### src/rtl/ad7643_emu_pkg.sv
// Shared types and defaults for the AD7643 serial-slave emulator.
`timescale 1ns/1ps
package ad7643_emu_pkg;

    typedef enum logic [1:0] {
        IDLE  = 2'd0,
        CONV  = 2'd1,
        SHIFT = 2'd2
    } state_e;

    localparam int DATA_W_DEF      = 18;
    localparam int CONV_CYCLES_DEF = 80;
    localparam int SAMPLE_CNT_W    = 16;

endpackage

### src/rtl/ad7643_serial_emulator_if.sv
// ADC readout link: controller drives CNVST/CS/SCLK, emulator returns BUSY/SYNC/SDOUT.
`timescale 1ns/1ps
interface ad7643_serial_emulator_if;
    logic ADCNVST;
    logic ADCS;
    logic ADSCLK;
    logic ADBUSY;
    logic ADSYNC;
    logic ADSDOUT;

    modport master (output ADCNVST, ADCS, ADSCLK, input ADBUSY, ADSYNC, ADSDOUT);
    modport slave  (input ADCNVST, ADCS, ADSCLK, output ADBUSY, ADSYNC, ADSDOUT);
endinterface

### src/rtl/ad7643_serial_emulator_sync_edge_det.sv
// Two-flop synchronizer with registered rise/fall pulses aligned to the synchronized level.
`timescale 1ns/1ps
module sync_edge_det (
    input  logic clk,
    input  logic rst,
    input  logic async_i,
    output logic level_o,
    output logic rise_o,
    output logic fall_o
);
    logic s1_q;
    logic s2_q;
    logic rise_q;
    logic fall_q;

    // Pulses compare the value s2 is about to take (s1) with its current value.
    always_ff @(posedge clk or posedge rst) begin
        if (rst) begin
            s1_q   <= 1'b0;
            s2_q   <= 1'b0;
            rise_q <= 1'b0;
            fall_q <= 1'b0;
        end else begin
            s1_q   <= async_i;
            s2_q   <= s1_q;
            rise_q <= s1_q & ~s2_q;
            fall_q <= s2_q & ~s1_q;
        end
    end

    assign level_o = s2_q;
    assign rise_o  = rise_q;
    assign fall_o  = fall_q;
endmodule

### src/rtl/ad7643_serial_emulator.sv
// AD7643 serial-slave emulator: conversion timing, sample source selection and MSB-first shift-out.
`timescale 1ns/1ps
module ad7643_serial_emulator
    import ad7643_emu_pkg::*;
#(
    parameter int DATA_W      = DATA_W_DEF,
    parameter int CONV_CYCLES = CONV_CYCLES_DEF,
    parameter int RAMP_STEP   = 1
) (
    input  logic                    CLK,
    input  logic                    RST,
    ad7643_serial_emulator_if.slave adc,
    input  logic                    RAMP_EN,
    input  logic [DATA_W-1:0]       SAMPLE_IN,
    output logic                    FRAME_DONE,
    output logic                    OVR,
    output logic [SAMPLE_CNT_W-1:0] SAMPLE_CNT
);
    localparam int CNT_W = $clog2(CONV_CYCLES);
    localparam int BIT_W = $clog2(DATA_W);
    localparam logic [DATA_W-1:0] STEP_L   = DATA_W'(RAMP_STEP);
    localparam logic [CNT_W-1:0]  CONV_TOP = CNT_W'(CONV_CYCLES - 1);
    localparam logic [BIT_W-1:0]  LAST_BIT = BIT_W'(DATA_W - 1);

    logic cnv_fall_s, sclk_fall_s, cs_level_s;
    logic cnv_level_unused_s, cnv_rise_unused_s;
    logic cs_rise_unused_s, cs_fall_unused_s;
    logic sclk_level_unused_s, sclk_rise_unused_s;

    sync_edge_det u_cnv (.clk(CLK), .rst(RST), .async_i(adc.ADCNVST),
        .level_o(cnv_level_unused_s), .rise_o(cnv_rise_unused_s), .fall_o(cnv_fall_s));
    sync_edge_det u_cs (.clk(CLK), .rst(RST), .async_i(adc.ADCS),
        .level_o(cs_level_s), .rise_o(cs_rise_unused_s), .fall_o(cs_fall_unused_s));
    sync_edge_det u_sclk (.clk(CLK), .rst(RST), .async_i(adc.ADSCLK),
        .level_o(sclk_level_unused_s), .rise_o(sclk_rise_unused_s), .fall_o(sclk_fall_s));

    state_e                  state_q;
    logic [CNT_W-1:0]        conv_cnt_q;
    logic [BIT_W-1:0]        bit_cnt_q;
    logic [DATA_W-1:0]       shreg_q;
    logic [DATA_W-1:0]       ramp_q;
    logic [SAMPLE_CNT_W-1:0] sample_cnt_q;
    logic busy_q, sync_q, sdout_q, frame_done_q, ovr_q;
    logic [DATA_W-1:0]       sample_sel_s;
    logic [DATA_W-1:0]       ramp_next_s;

    // Word captured at conversion start and the ramp value that follows it.
    always_comb begin
        sample_sel_s = RAMP_EN ? ramp_q : SAMPLE_IN;
        ramp_next_s  = RAMP_EN ? (ramp_q + STEP_L) : ramp_q;
    end

    // Conversion/shift FSM; a CNVST fall in SHIFT drops the frame and restarts in the same cycle.
    always_ff @(posedge CLK or posedge RST) begin
        if (RST) begin
            state_q      <= IDLE;
            conv_cnt_q   <= '0;
            bit_cnt_q    <= '0;
            shreg_q      <= '0;
            ramp_q       <= '0;
            sample_cnt_q <= '0;
            busy_q       <= 1'b0;
            sync_q       <= 1'b0;
            sdout_q      <= 1'b0;
            frame_done_q <= 1'b0;
            ovr_q        <= 1'b0;
        end else begin
            frame_done_q <= 1'b0;
            ovr_q        <= 1'b0;
            case (state_q)
                IDLE, SHIFT: begin
                    if (cnv_fall_s) begin
                        ovr_q      <= (state_q == SHIFT);
                        state_q    <= CONV;
                        busy_q     <= 1'b1;
                        sync_q     <= 1'b0;
                        sdout_q    <= 1'b0;
                        conv_cnt_q <= CONV_TOP;
                        bit_cnt_q  <= '0;
                        shreg_q    <= sample_sel_s;
                        ramp_q     <= ramp_next_s;
                    end else if ((state_q == SHIFT) && sclk_fall_s && !cs_level_s) begin
                        if (bit_cnt_q == LAST_BIT) begin
                            state_q      <= IDLE;
                            sync_q       <= 1'b0;
                            sdout_q      <= 1'b0;
                            frame_done_q <= 1'b1;
                            bit_cnt_q    <= '0;
                        end else begin
                            bit_cnt_q <= bit_cnt_q + BIT_W'(1);
                            shreg_q   <= {shreg_q[DATA_W-2:0], 1'b0};
                            sdout_q   <= shreg_q[DATA_W-2];
                        end
                    end else begin
                        state_q <= state_q;
                    end
                end
                CONV: begin
                    if (conv_cnt_q == '0) begin
                        state_q      <= SHIFT;
                        busy_q       <= 1'b0;
                        sync_q       <= 1'b1;
                        sdout_q      <= shreg_q[DATA_W-1];
                        bit_cnt_q    <= '0;
                        sample_cnt_q <= sample_cnt_q + SAMPLE_CNT_W'(1);
                    end else begin
                        conv_cnt_q <= conv_cnt_q - CNT_W'(1);
                    end
                end
                default: begin
                    state_q <= IDLE;
                    busy_q  <= 1'b0;
                    sync_q  <= 1'b0;
                    sdout_q <= 1'b0;
                end
            endcase
        end
    end

    assign adc.ADBUSY  = busy_q;
    assign adc.ADSYNC  = sync_q;
    assign adc.ADSDOUT = sdout_q;
    assign FRAME_DONE  = frame_done_q;
    assign OVR         = ovr_q;
    assign SAMPLE_CNT  = sample_cnt_q;
endmodule
### src/flat_wrapper.sv
// flat-port wrapper written by rule: the top's interface ports become plain ports
module ad7643_serial_emulator_flat import ad7643_emu_pkg::*;
#(
    parameter int DATA_W      = DATA_W_DEF,
    parameter int CONV_CYCLES = CONV_CYCLES_DEF,
    parameter int RAMP_STEP   = 1
)
  (CLK, RST, RAMP_EN, SAMPLE_IN, FRAME_DONE, OVR, SAMPLE_CNT, adc_ADCNVST, adc_ADCS, adc_ADSCLK, adc_ADBUSY, adc_ADSYNC, adc_ADSDOUT);
  ad7643_serial_emulator_if adc_i ();
  input  logic CLK;
  input  logic RST;
  input  logic RAMP_EN;
  input  logic [DATA_W-1:0] SAMPLE_IN;
  output logic FRAME_DONE;
  output logic OVR;
  output logic [SAMPLE_CNT_W-1:0] SAMPLE_CNT;
  input wire logic [$bits(adc_i.ADCNVST)-1:0] adc_ADCNVST;
  input wire logic [$bits(adc_i.ADCS)-1:0] adc_ADCS;
  input wire logic [$bits(adc_i.ADSCLK)-1:0] adc_ADSCLK;
  output wire logic [$bits(adc_i.ADBUSY)-1:0] adc_ADBUSY;
  output wire logic [$bits(adc_i.ADSYNC)-1:0] adc_ADSYNC;
  output wire logic [$bits(adc_i.ADSDOUT)-1:0] adc_ADSDOUT;
  assign adc_i.ADCNVST = adc_ADCNVST;
  assign adc_i.ADCS = adc_ADCS;
  assign adc_i.ADSCLK = adc_ADSCLK;
  assign adc_ADBUSY = adc_i.ADBUSY;
  assign adc_ADSYNC = adc_i.ADSYNC;
  assign adc_ADSDOUT = adc_i.ADSDOUT;
  ad7643_serial_emulator #(.DATA_W(DATA_W), .CONV_CYCLES(CONV_CYCLES), .RAMP_STEP(RAMP_STEP)) u_core (.CLK(CLK), .RST(RST), .adc(adc_i), .RAMP_EN(RAMP_EN), .SAMPLE_IN(SAMPLE_IN), .FRAME_DONE(FRAME_DONE), .OVR(OVR), .SAMPLE_CNT(SAMPLE_CNT));
endmodule
### config.mk
export PLATFORM = ihp-sg13g2
export DESIGN_NAME = ad7643_serial_emulator_flat
export DESIGN_NICKNAME = d
export VERILOG_FILES = /design/src/rtl/ad7643_emu_pkg.sv /design/src/rtl/ad7643_serial_emulator_if.sv /design/src/rtl/ad7643_serial_emulator_sync_edge_det.sv /design/src/rtl/ad7643_serial_emulator.sv /design/src/flat_wrapper.sv
export SDC_FILE = /design/constraint.sdc
export NUM_CORES = 1
export LEC_CHECK = 0
export BUFFER_PORTS_ARGS = -buffer_cell sg13g2_buf_2
export CAP_MARGIN = 5
export CORE_MARGIN = 25
export CORE_UTILIZATION = 30
export CTS_CLUSTER_DIAMETER = 50
export DETAILED_ROUTE_END_ITERATION = 8
export HOLD_SLACK_MARGIN = 0.15
export SKIP_LAST_GASP = 1
export SYNTH_ARGS = -nofsm -noshare
export SYNTH_HDL_FRONTEND = slang
export SYNTH_HIERARCHICAL = 1
export SYNTH_SLANG_ARGS = --single-unit
### constraint.sdc
create_clock -name CLK -period 3.74 [get_ports CLK]
set_input_delay 0.187 -clock CLK [delete_from_list [all_inputs] [get_ports CLK]]
set_output_delay 0.187 -clock CLK [all_outputs]
set_load 0.02 [all_outputs]
==> results.py, run 1 <==
metrics = {
    "final_layout": {
        "seq_area_sq_um": 3820,
        "n_antenna_cell": 0,
        "multi_input_area_sq_um": 2840,
        "fillers": 1398,
        "drive_gt1_share_pct": 17.4,
        "area_growth_syn_to_layout_pct": 18.5,
        "final_core_util_pct": 36.7,
        "final_cell_area_sq_um": 8180,
        "nNetsFinal": 472,
        "instances_no_fill": 448,
    },
    "power_and_ir_drop": {
        "finalPower_mw": 2.62,
        "netSwitchingFraction_pct": 18.5,
        "power.share.clock_pct": 34.6,
        "ir_worst_vdd_mv": 1.30,
        "pwr-share-comb_pct": 11.2,
        "power.leakage_nw": 931,
        "power_density_nw_per_um2": 320,
        "power_frac_seq_pct": 54.2,
        "p_sw_mw": 0.484,
        "p_int_mw": 2.13,
    },
    "sta": {
        "hold_viol": 0,
        "finalClockSkew_ns": 0.00938,
        "max_freq_ghz": 0.641,
        "rsz0062_at_grt": "false",
        "setup_viol": 0,
        "holdWs_ns": 0.189,
        "tightest_slew_ns": 0.386,
        "tns_ns": 0,
        "slew_violations": 0,
        "slew_headroom_pct": 84.6,
        "fin_crit_sh_pct": 41.7,
        "drv_fanout": 1,
        "fin_crit_ns": 1.56,
        "fin_ws_ns": 2.18,
    },
    "route": {
        "drt-pass1-iter-count": 4,
        "viasPerCell": 6.15,
        "finalWirelength_mm": 11.9,
        "drtIter0Drc": 169,
        "vias": 2757,
        "drcViolationCount": 0,
        "wl_per_cell_microns": 26.5,
        "ant_nets": 0,
    },
    "floorplan": {
        "die_w_microns": 202,
        "die-area_sq_um": 40700,
        "die_h_microns": 202,
        "num_rows": 39,
        "taps": 0,
        "core_sq_um": 22300,
        "ios": 45,
        "start_util_pct": 31.0,
    },
    "cts": {
        "cts_tree": "done",
        "clk-insertion-delay-late_ns": 0.29,
        "cts_sinks": 78,
        "cts_made_buffers": 17,
        "cts_max_path_buffers": 2,
        "clk_pin_slew_ns": 0.03,
        "cts_max_level": 4,
        "root_buffer": "buf_8",
        "cts_resized": 0,
    },
    "yosys": {
        "synth_fp_nets": 393,
        "synthCells": 369,
        "avgSynthCellArea_sq_um": 18.7,
        "ys_warn_count": 7,
        "synthesis.area_sq_um": 6900,
    },
    "placement": {
        "gp_congestion": 0.495,
        "dp_hpwl_mm": 8.95,
        "placed_area_sq_um": 7350,
        "io_buffers": 44,
        "dp_slack_ns": 2.22,
        "dp.cells": 425,
    },
    "grt": {
        "grt_use_total_pct": 4.10,
        "grt_antenna_before_repair": 0,
        "grt_pass1_wl_mm": 19.6,
        "overflow": 0,
        "grt_max_degree": 17,
        "first_global_vias": 2999,
    },
    "worst_setup_path": {
        "crit_fanout": 8,
        "rr_startpoint": "u_core/state_q[0]",
        "path_cells": "nor2b_2 > nand4_1 > buf_1 > nor4_2 > xor2_1",
        "worstSetupPathType": "flop to flop",
        "cp.required_ns": 3.91,
        "crit_start": "u_core/state_q[0]",
        "max_stage_delay_ns": 0.39,
        "cp-end-kind": "flop",
        "cp-start-kind": "flop",
        "cpMaxStageDelayCell": "nand4_1",
        "cp_num_buf_inv": 1,
        "cp_top_family": "simple AND/OR/NAND/NOR gates",
        "critPathArrivalTime_ns": 1.73,
        "worst-path-stages": 5,
        "ff2ff_path_depth": 5,
    },
    "min_path": {
        "hold_class": "primary input to flop",
        "min_path_cells": 4,
        "min-delay-start": "SAMPLE_IN[0]",
    },
    "run_status": {
        "violations": "max-fanout violations",
        "status": "finished, violations left",
    },
    "flow_run": {
        "maxCapViolations": 0,
    },
}
-- worst paths after layout --
kind / to / slack [ns]
setup / recovery: u_core/SAMPLE_CNT[10] / 2.18
hold / removal: u_core/shreg_q[0] / 0.19
setup reg to reg: u_core/SAMPLE_CNT[10] / 2.18
hold reg to reg: u_core/u_cs/level_o / 0.19
max in group asynchronous: u_core/ramp_q[8] / 2.39
min in group asynchronous: u_core/u_cs/s1_q / 0.51
-- registers in the layout, indices dropped and copies added (netlist names), 5 cells and up --
signal,cells
u_core/SAMPLE_CNT,16
u_core/bit_cnt_q,5
u_core/conv_cnt_q,7
u_core/ramp_q,18
u_core/shreg_q,18
-- worst register-to-register path: stages (launching register included) --
cell	delay, ns
dfrbpq_1	0.24
nor2b_2	0.23
nand4_1	0.39
buf_1	0.28
nor4_2	0.16
xor2_1	0.13
-- cells in the final DEF (no fill, tap or decap), types with 7 or more instances in the layout --
cell / count
a21oi_1: 40
and2_1: 7
buf_1: 27
buf_16: 16
buf_2: 44
dfrbpq_1: 78
inv_1: 20
mux2_1: 21
nand2_1: 19
nand3_1: 17
nand4_1: 16
nor2_1: 33
nor2b_1: 18
nor3_2: 10
o21ai_1: 9
xnor2_1: 20
xor2_1: 15
-- per-layer routing --
layer | vias to the layer above | wire length [microns] | GRT usage, %
Metal3 | 32 | 5220 | 6.50
Metal5 | - | 0 | 0
Metal2 | 1233 | 6560 | 10.3
Metal1 | 1492 | - | -
Metal4 | 0 | 88 | 0
-- power groups by stage --
stage,logic [mW],registers [mW],clock network [mW]
2_1_floorplan,0.222,1.41,0
3_3_place_gp,0.283,1.42,0
3_5_place_dp,0.290,1.43,0
4_1_cts,0.295,1.42,0.925
5_1_grt,0.329,1.43,0.960
6_report,0.294,1.42,0.907
-- repair_timing --
action,CTS,global route
endpoints found under the hold margin,5,0
hold buffers,4,0
setup buffers,0,0
-- layout make-up --
cell class	count	area share (%)
Clock buffer	17	9.16
Clock inverter	2	0.133
Inverter	18	1.20
Multi-Input combinational cell	258	34.7
Sequential cell	78	46.7
Timing Repair Buffer	75	8.08
(Power assumes the default switching activity.)
==> run 2: changes to the inputs <==
- clock period: 3.74 -> 1.45 ns (I/O delays scaled with it)
==> run 2 against run 1 <==
Hold slack got worse by 0.023 ns. Clock power grew to 2.6 times the previous value. Critical path depth did not move. Maximum frequency up 26%. Core utilization up 1.2 points. Worst setup slack worse by 2.0 ns. Die area did not move. Critical path type unchanged. The run still ends with max-fanout violations unresolved. Largest cell class unchanged. Non-clock buffer count is 17 higher. Sequential power rose to 2.6 times the previous value. Clock skew shrank 0.0052 ns.
==> results.py, run 2 (synthesis gave the netlist of run 1 again) <==
metrics = {
    "run_status": {
        "status": "finished, violations left",
        "violations": "max-fanout violations",
    },
    "floorplan": {
        "core_sq_um": 22300,
        "num_rows": 39,
        "start_util_pct": 31.0,
        "taps": 0,
        "die_h_microns": 202,
        "die-area_sq_um": 40700,
        "ios": 45,
        "die_w_microns": 202,
    },
    "route": {
        "wirelength_metal2_mm": 6.53,
        "drcViolationCount": 0,
        "ant_nets": 0,
        "drt-pass1-iter-count": 4,
        "wl_per_cell_microns": 25.9,
        "wl_metal3_mm": 5.27,
        "finalWirelength_mm": 12.0,
        "metal4WireLength_microns": 228,
        "drtIter0Drc": 144,
        "vias": 2853,
        "viasPerCell": 6.14,
    },
    "power_and_ir_drop": {
        "power_density_nw_per_um2": 804,
        "ir_worst_vdd_mv": 16.2,
        "power.leakage_nw": 925,
    },
    "worst_setup_path": {
        "cp-start-kind": "flop",
        "ff2ff_path_depth": 5,
        "rr_startpoint": "u_core/adc.ADSYNC",
        "critPathArrivalTime_ns": 1.41,
        "cp.required_ns": 1.62,
        "crit_fanout": 8,
        "rrSetupSlack_ns": 0.21,
        "worstSetupPathType": "flop to flop",
        "cp-end-kind": "flop",
        "rr_endpoint": "u_core/shreg_q[6]",
    },
    "cts": {
        "cts_sinks": 78,
        "clk-insertion-delay-late_ns": 0.29,
        "root_buffer": "buf_8",
        "clk_pin_slew_ns": 0.03,
        "postCtsSetupBuffers": 0,
        "cts_max_level": 4,
        "cts_max_path_buffers": 2,
        "cts_tree": "done",
        "cts_made_buffers": 17,
    },
    "final_layout": {
        "area_growth_syn_to_layout_pct": 22.4,
        "drive_gt1_share_pct": 18.7,
        "fillers": 1365,
        "final_core_util_pct": 37.9,
        "most-common-layout-cells": "dfrbpq_1 (78), buf_2 (50), a21oi_1 (40)",
        "n_antenna_cell": 0,
        "final_cell_area_sq_um": 8450,
        "nNetsFinal": 489,
        "layout_commonest_cell": "dfrbpq_1",
    },
    "placement": {
        "placed_area_sq_um": 7440,
        "gp_congestion": 0.491,
        "dp_hpwl_mm": 9.08,
        "io_buffers": 44,
    },
    "sta": {
        "slew_headroom_pct": 84.6,
        "max_freq_ghz": 0.808,
        "tightest_slew_ns": 0.385,
        "setup_viol": 0,
        "tns_ns": 0,
        "hold_viol": 0,
        "slew_violations": 0,
        "rsz0062_at_grt": "false",
        "finalClockSkew_ns": 0.00415,
        "fin_crit_ns": 1.24,
        "fin_crit_sh_pct": 85.3,
        "holdWs_ns": 0.167,
        "drv_fanout": 1,
    },
    "min_path": {
        "hold_class": "primary input to flop",
        "whs_endpoint": "u_core/shreg_q[17]",
        "min-delay-start": "SAMPLE_IN[17]",
        "min_path_cells": 5,
    },
    "grt": {
        "grt_max_degree": 17,
        "first_global_vias": 3042,
        "grt_use_total_pct": 4.15,
        "grt_antenna_before_repair": 0,
        "grt_pass1_wl_mm": 19.6,
        "overflow": 0,
    },
    "flow_run": {
        "maxCapViolations": 0,
    },
}
## run 2: cell count changes in the layout (fill, tap and decap cells not counted), sizes merged
| cell | before | now |
|---|---|---|
| buf | 88 | 94 |
| dlygate4sd3 | 4 | 15 |
## run 2: stage by stage
| step | setup slack, ns | std cells | power, mW |
|---|---|---|---|
| detailed placement | 0.217 | 431 | 4.45 |
| CTS | 0.198 | 465 | 6.84 |
| finish | 0.213 | 465 | 6.79 |
| floorplan | 0.330 | 369 | 4.22 |
| global placement | 0.260 | 431 | 4.42 |
| global route | 0.0870 | 465 | 7.08 |
## run 2: layer usage
layer   part of all wire [%]  GRT usage [%]
Metal5                     0              0
Metal4                   1.9              0
Metal3                    44           6.71
Metal2                    54           10.3
## run 2: timing repair
| item | 4_1_cts | 5_1_grt |
|---|---|---|
| resized for setup | 0 | 0 |
| endpoints found under the hold margin | 26 | 0 |
| hold buffers | 15 | 0 |
## run 2: area by class of cell
cell class / count / area [sq um] / area share (%)
Clock inverter: 2 / 10.9 / 0.129
Timing Repair Buffer: 92 / 927 / 11.0
Multi-Input combinational cell: 258 / 2840 / 33.6
Sequential cell: 78 / 3820 / 45.2
Clock buffer: 17 / 749 / 8.87
Inverter: 18 / 99.8 / 1.18
## run 2: worst max path at each step
stage,startpoint,to,slack [ns],cells past startpoint
after floorplan,u_core/adc.ADSYNC,u_core/shreg_q[2],0.33,6
after global placement,u_core/state_q[0],u_core/SAMPLE_CNT[4],0.26,6
after detailed placement,u_core/conv_cnt_q[4],u_core/SAMPLE_CNT[1],0.22,6
after CTS,u_core/adc.ADSYNC,u_core/shreg_q[8],0.20,5
after global routing,u_core/conv_cnt_q[4],u_core/SAMPLE_CNT[1],0.09,6
final,u_core/adc.ADSYNC,u_core/shreg_q[6],0.21,5
## run 2: critical path, cell delays in order, from the launching register on
cell and delay (ns):
dfrbpq_1 0.24, inv_1 0.09, nor3_1 0.15, a21o_1 0.32, buf_8 0.16, mux2_1 0.16
## run 2: power breakdown
group          total (mW)  switching, mW  internal, mW
Clock                2.34          0.688          1.65
Combinational       0.793          0.373         0.419
Sequential           3.66          0.190          3.47
Total                6.79           1.25          5.54
==> run 3: changes to the inputs <==
- CTS_BUF_LIST: default -> sg13g2_buf_8
==> run 3 against run 2 <==
The flow still finishes with violations (max-fanout violations). Sequential power hardly changed. Clock power down 40%. Combinational power shrank 2%. Routed wire length decreased by 2.1%. Worst setup slack lost 0.011 ns. Register-to-register slack about the same. Clock skew is 0.0017 ns higher. Flip-flop and latch count stayed put. Via count fell by 2.1%. Critical path type unchanged. Largest power group unchanged.
==> results.py, run 3 (synthesis gave the netlist of run 1 again) <==
metrics = {
    "run_status": {
        "status": "finished, violations left",
        "violations": "max-fanout violations",
    },
    "placement": {
        "gp_congestion": 0.491,
        "io_buffers": 44,
        "dp_hpwl_mm": 9.08,
    },
    "final_layout": {
        "fillers": 1406,
        "multi_input_area_sq_um": 2840,
        "final_core_util_pct": 35.6,
        "n_antenna_cell": 0,
        "drive_gt1_share_pct": 19.1,
        "area_growth_syn_to_layout_pct": 15.0,
        "seq_area_sq_um": 3820,
        "layout_commonest_cell": "dfrbpq_1",
        "most-common-layout-cells": "dfrbpq_1 (78), buf_2 (50), a21oi_1 (40)",
        "nNetsFinal": 479,
    },
    "floorplan": {
        "num_rows": 39,
        "die_h_microns": 202,
        "die_w_microns": 202,
        "ios": 45,
        "start_util_pct": 31.0,
        "die-area_sq_um": 40700,
        "taps": 0,
        "core_sq_um": 22300,
    },
    "power_and_ir_drop": {
        "power.leakage_nw": 942,
        "power_density_nw_per_um2": 735,
        "ir_worst_vdd_mv": 11.8,
    },
    "worst_setup_path": {
        "cp-start-kind": "flop",
        "max_stage_delay_ns": 0.33,
        "path_cells": "inv_1 > nor3_1 > a21o_1 > buf_8 > mux2_1",
        "cp.required_ns": 1.55,
        "worstSetupPathType": "flop to flop",
        "critPathArrivalTime_ns": 1.35,
        "cp-end-kind": "flop",
        "cpMaxStageDelayCell": "a21o_1",
        "crit_fanout": 8,
    },
    "route": {
        "wl_per_cell_microns": 25.9,
        "wirelength_metal2_mm": 6.35,
        "drt-pass1-iter-count": 4,
        "viasPerCell": 6.14,
        "finalWirelength_mm": 11.8,
        "vias": 2793,
        "metal4WireLength_microns": 216,
        "wl_metal3_mm": 5.21,
        "drtIter0Drc": 143,
        "ant_nets": 0,
        "drcViolationCount": 0,
    },
    "sta": {
        "finalClockSkew_ns": 0.00589,
        "tightest_slew_ns": 0.379,
        "fin_crit_ns": 1.25,
        "hold_viol": 0,
        "max_freq_ghz": 0.801,
        "tns_ns": 0,
        "drv_fanout": 1,
        "holdWs_ns": 0.202,
        "slew_headroom_pct": 84.9,
        "setup_viol": 0,
        "fin_crit_sh_pct": 86.1,
        "rsz0062_at_grt": "false",
        "slew_violations": 0,
    },
    "cts": {
        "cts_max_level": 4,
        "clk_pin_slew_ns": 0.03,
        "cts_made_buffers": 17,
        "clk-insertion-delay-late_ns": 0.23,
        "cts_sinks": 78,
        "cts_max_path_buffers": 2,
        "root_buffer": "buf_8",
        "cts_tree": "done",
    },
    "grt": {
        "grt_antenna_before_repair": 0,
        "overflow": 0,
        "grt_max_degree": 17,
        "grt_pass1_wl_mm": 19.2,
        "grt_use_total_pct": 4.04,
        "first_global_vias": 2975,
    },
    "min_path": {
        "hold_class": "flop to flop",
    },
    "flow_run": {
        "maxCapViolations": 0,
    },
}
## run 3: worst max-delay path, delay by kind of cell (launching register included)
family | cells | cell delay (ns)
flops | 1 | 0.23
buf+inv | 2 | 0.24
compound gates | 1 | 0.33
simple gates | 1 | 0.16
mux | 1 | 0.16
## run 3: layout make-up
type | instances | area share [%]
Clock inverter | 2 | 0.137
Clock buffer | 17 | 5.05
Timing Repair Buffer | 82 | 9.63
Sequential cell | 78 | 48.2
Multi-Input combinational cell | 258 | 35.8
Inverter | 18 | 1.26
## run 3: through the flow
step                      worst slack, ns  cell area (sq um)  power, mW  std cells
after global routing               0.0871               7930       6.10        455
after floorplan                     0.330               6900       4.22        369
final                               0.202               7930       5.84        455
after detailed placement            0.217               7440       4.45        431
after global placement              0.260               7440       4.42        431
after CTS                           0.194               7930       5.88        455
## run 3: what timing repair did
item | 4_1_cts | 5_1_grt
hold endpoints to repair | 12 | 0
setup buffers | 0 | 0
hold buffers | 5 | 0
gates resized for setup | 0 | 0
## run 3: layer usage
metal	share of wire (%)	GRT usage [%]	up-vias
Metal3	44	6.48	52
Metal1	-	-	1504
Metal4	1.8	0.0319	0
Metal2	54	10.0	1237
Metal5	0	0	-
## run 3: worst paths after layout
kind | cells past startpoint | from | endpoint | slack (ns)
worst max-delay path | 5 | u_core/adc.ADSYNC | u_core/shreg_q[6] | 0.20
worst min-delay path | 0 | u_core/u_cs/s1_q | u_core/u_cs/level_o | 0.20
worst max register to register | 5 | u_core/adc.ADSYNC | u_core/shreg_q[6] | 0.20
worst min register to register | 0 | u_core/u_cs/s1_q | u_core/u_cs/level_o | 0.20
max in group asynchronous | 5 | RST | u_core/SAMPLE_CNT[11] | 0.45
min in group asynchronous | 3 | RST | u_core/u_cs/level_o | 0.49
## run 3: power breakdown
part	switching [mW]	internal (mW)
sequential	0.188	3.47
clock	0.546	0.856
combinational	0.372	0.405
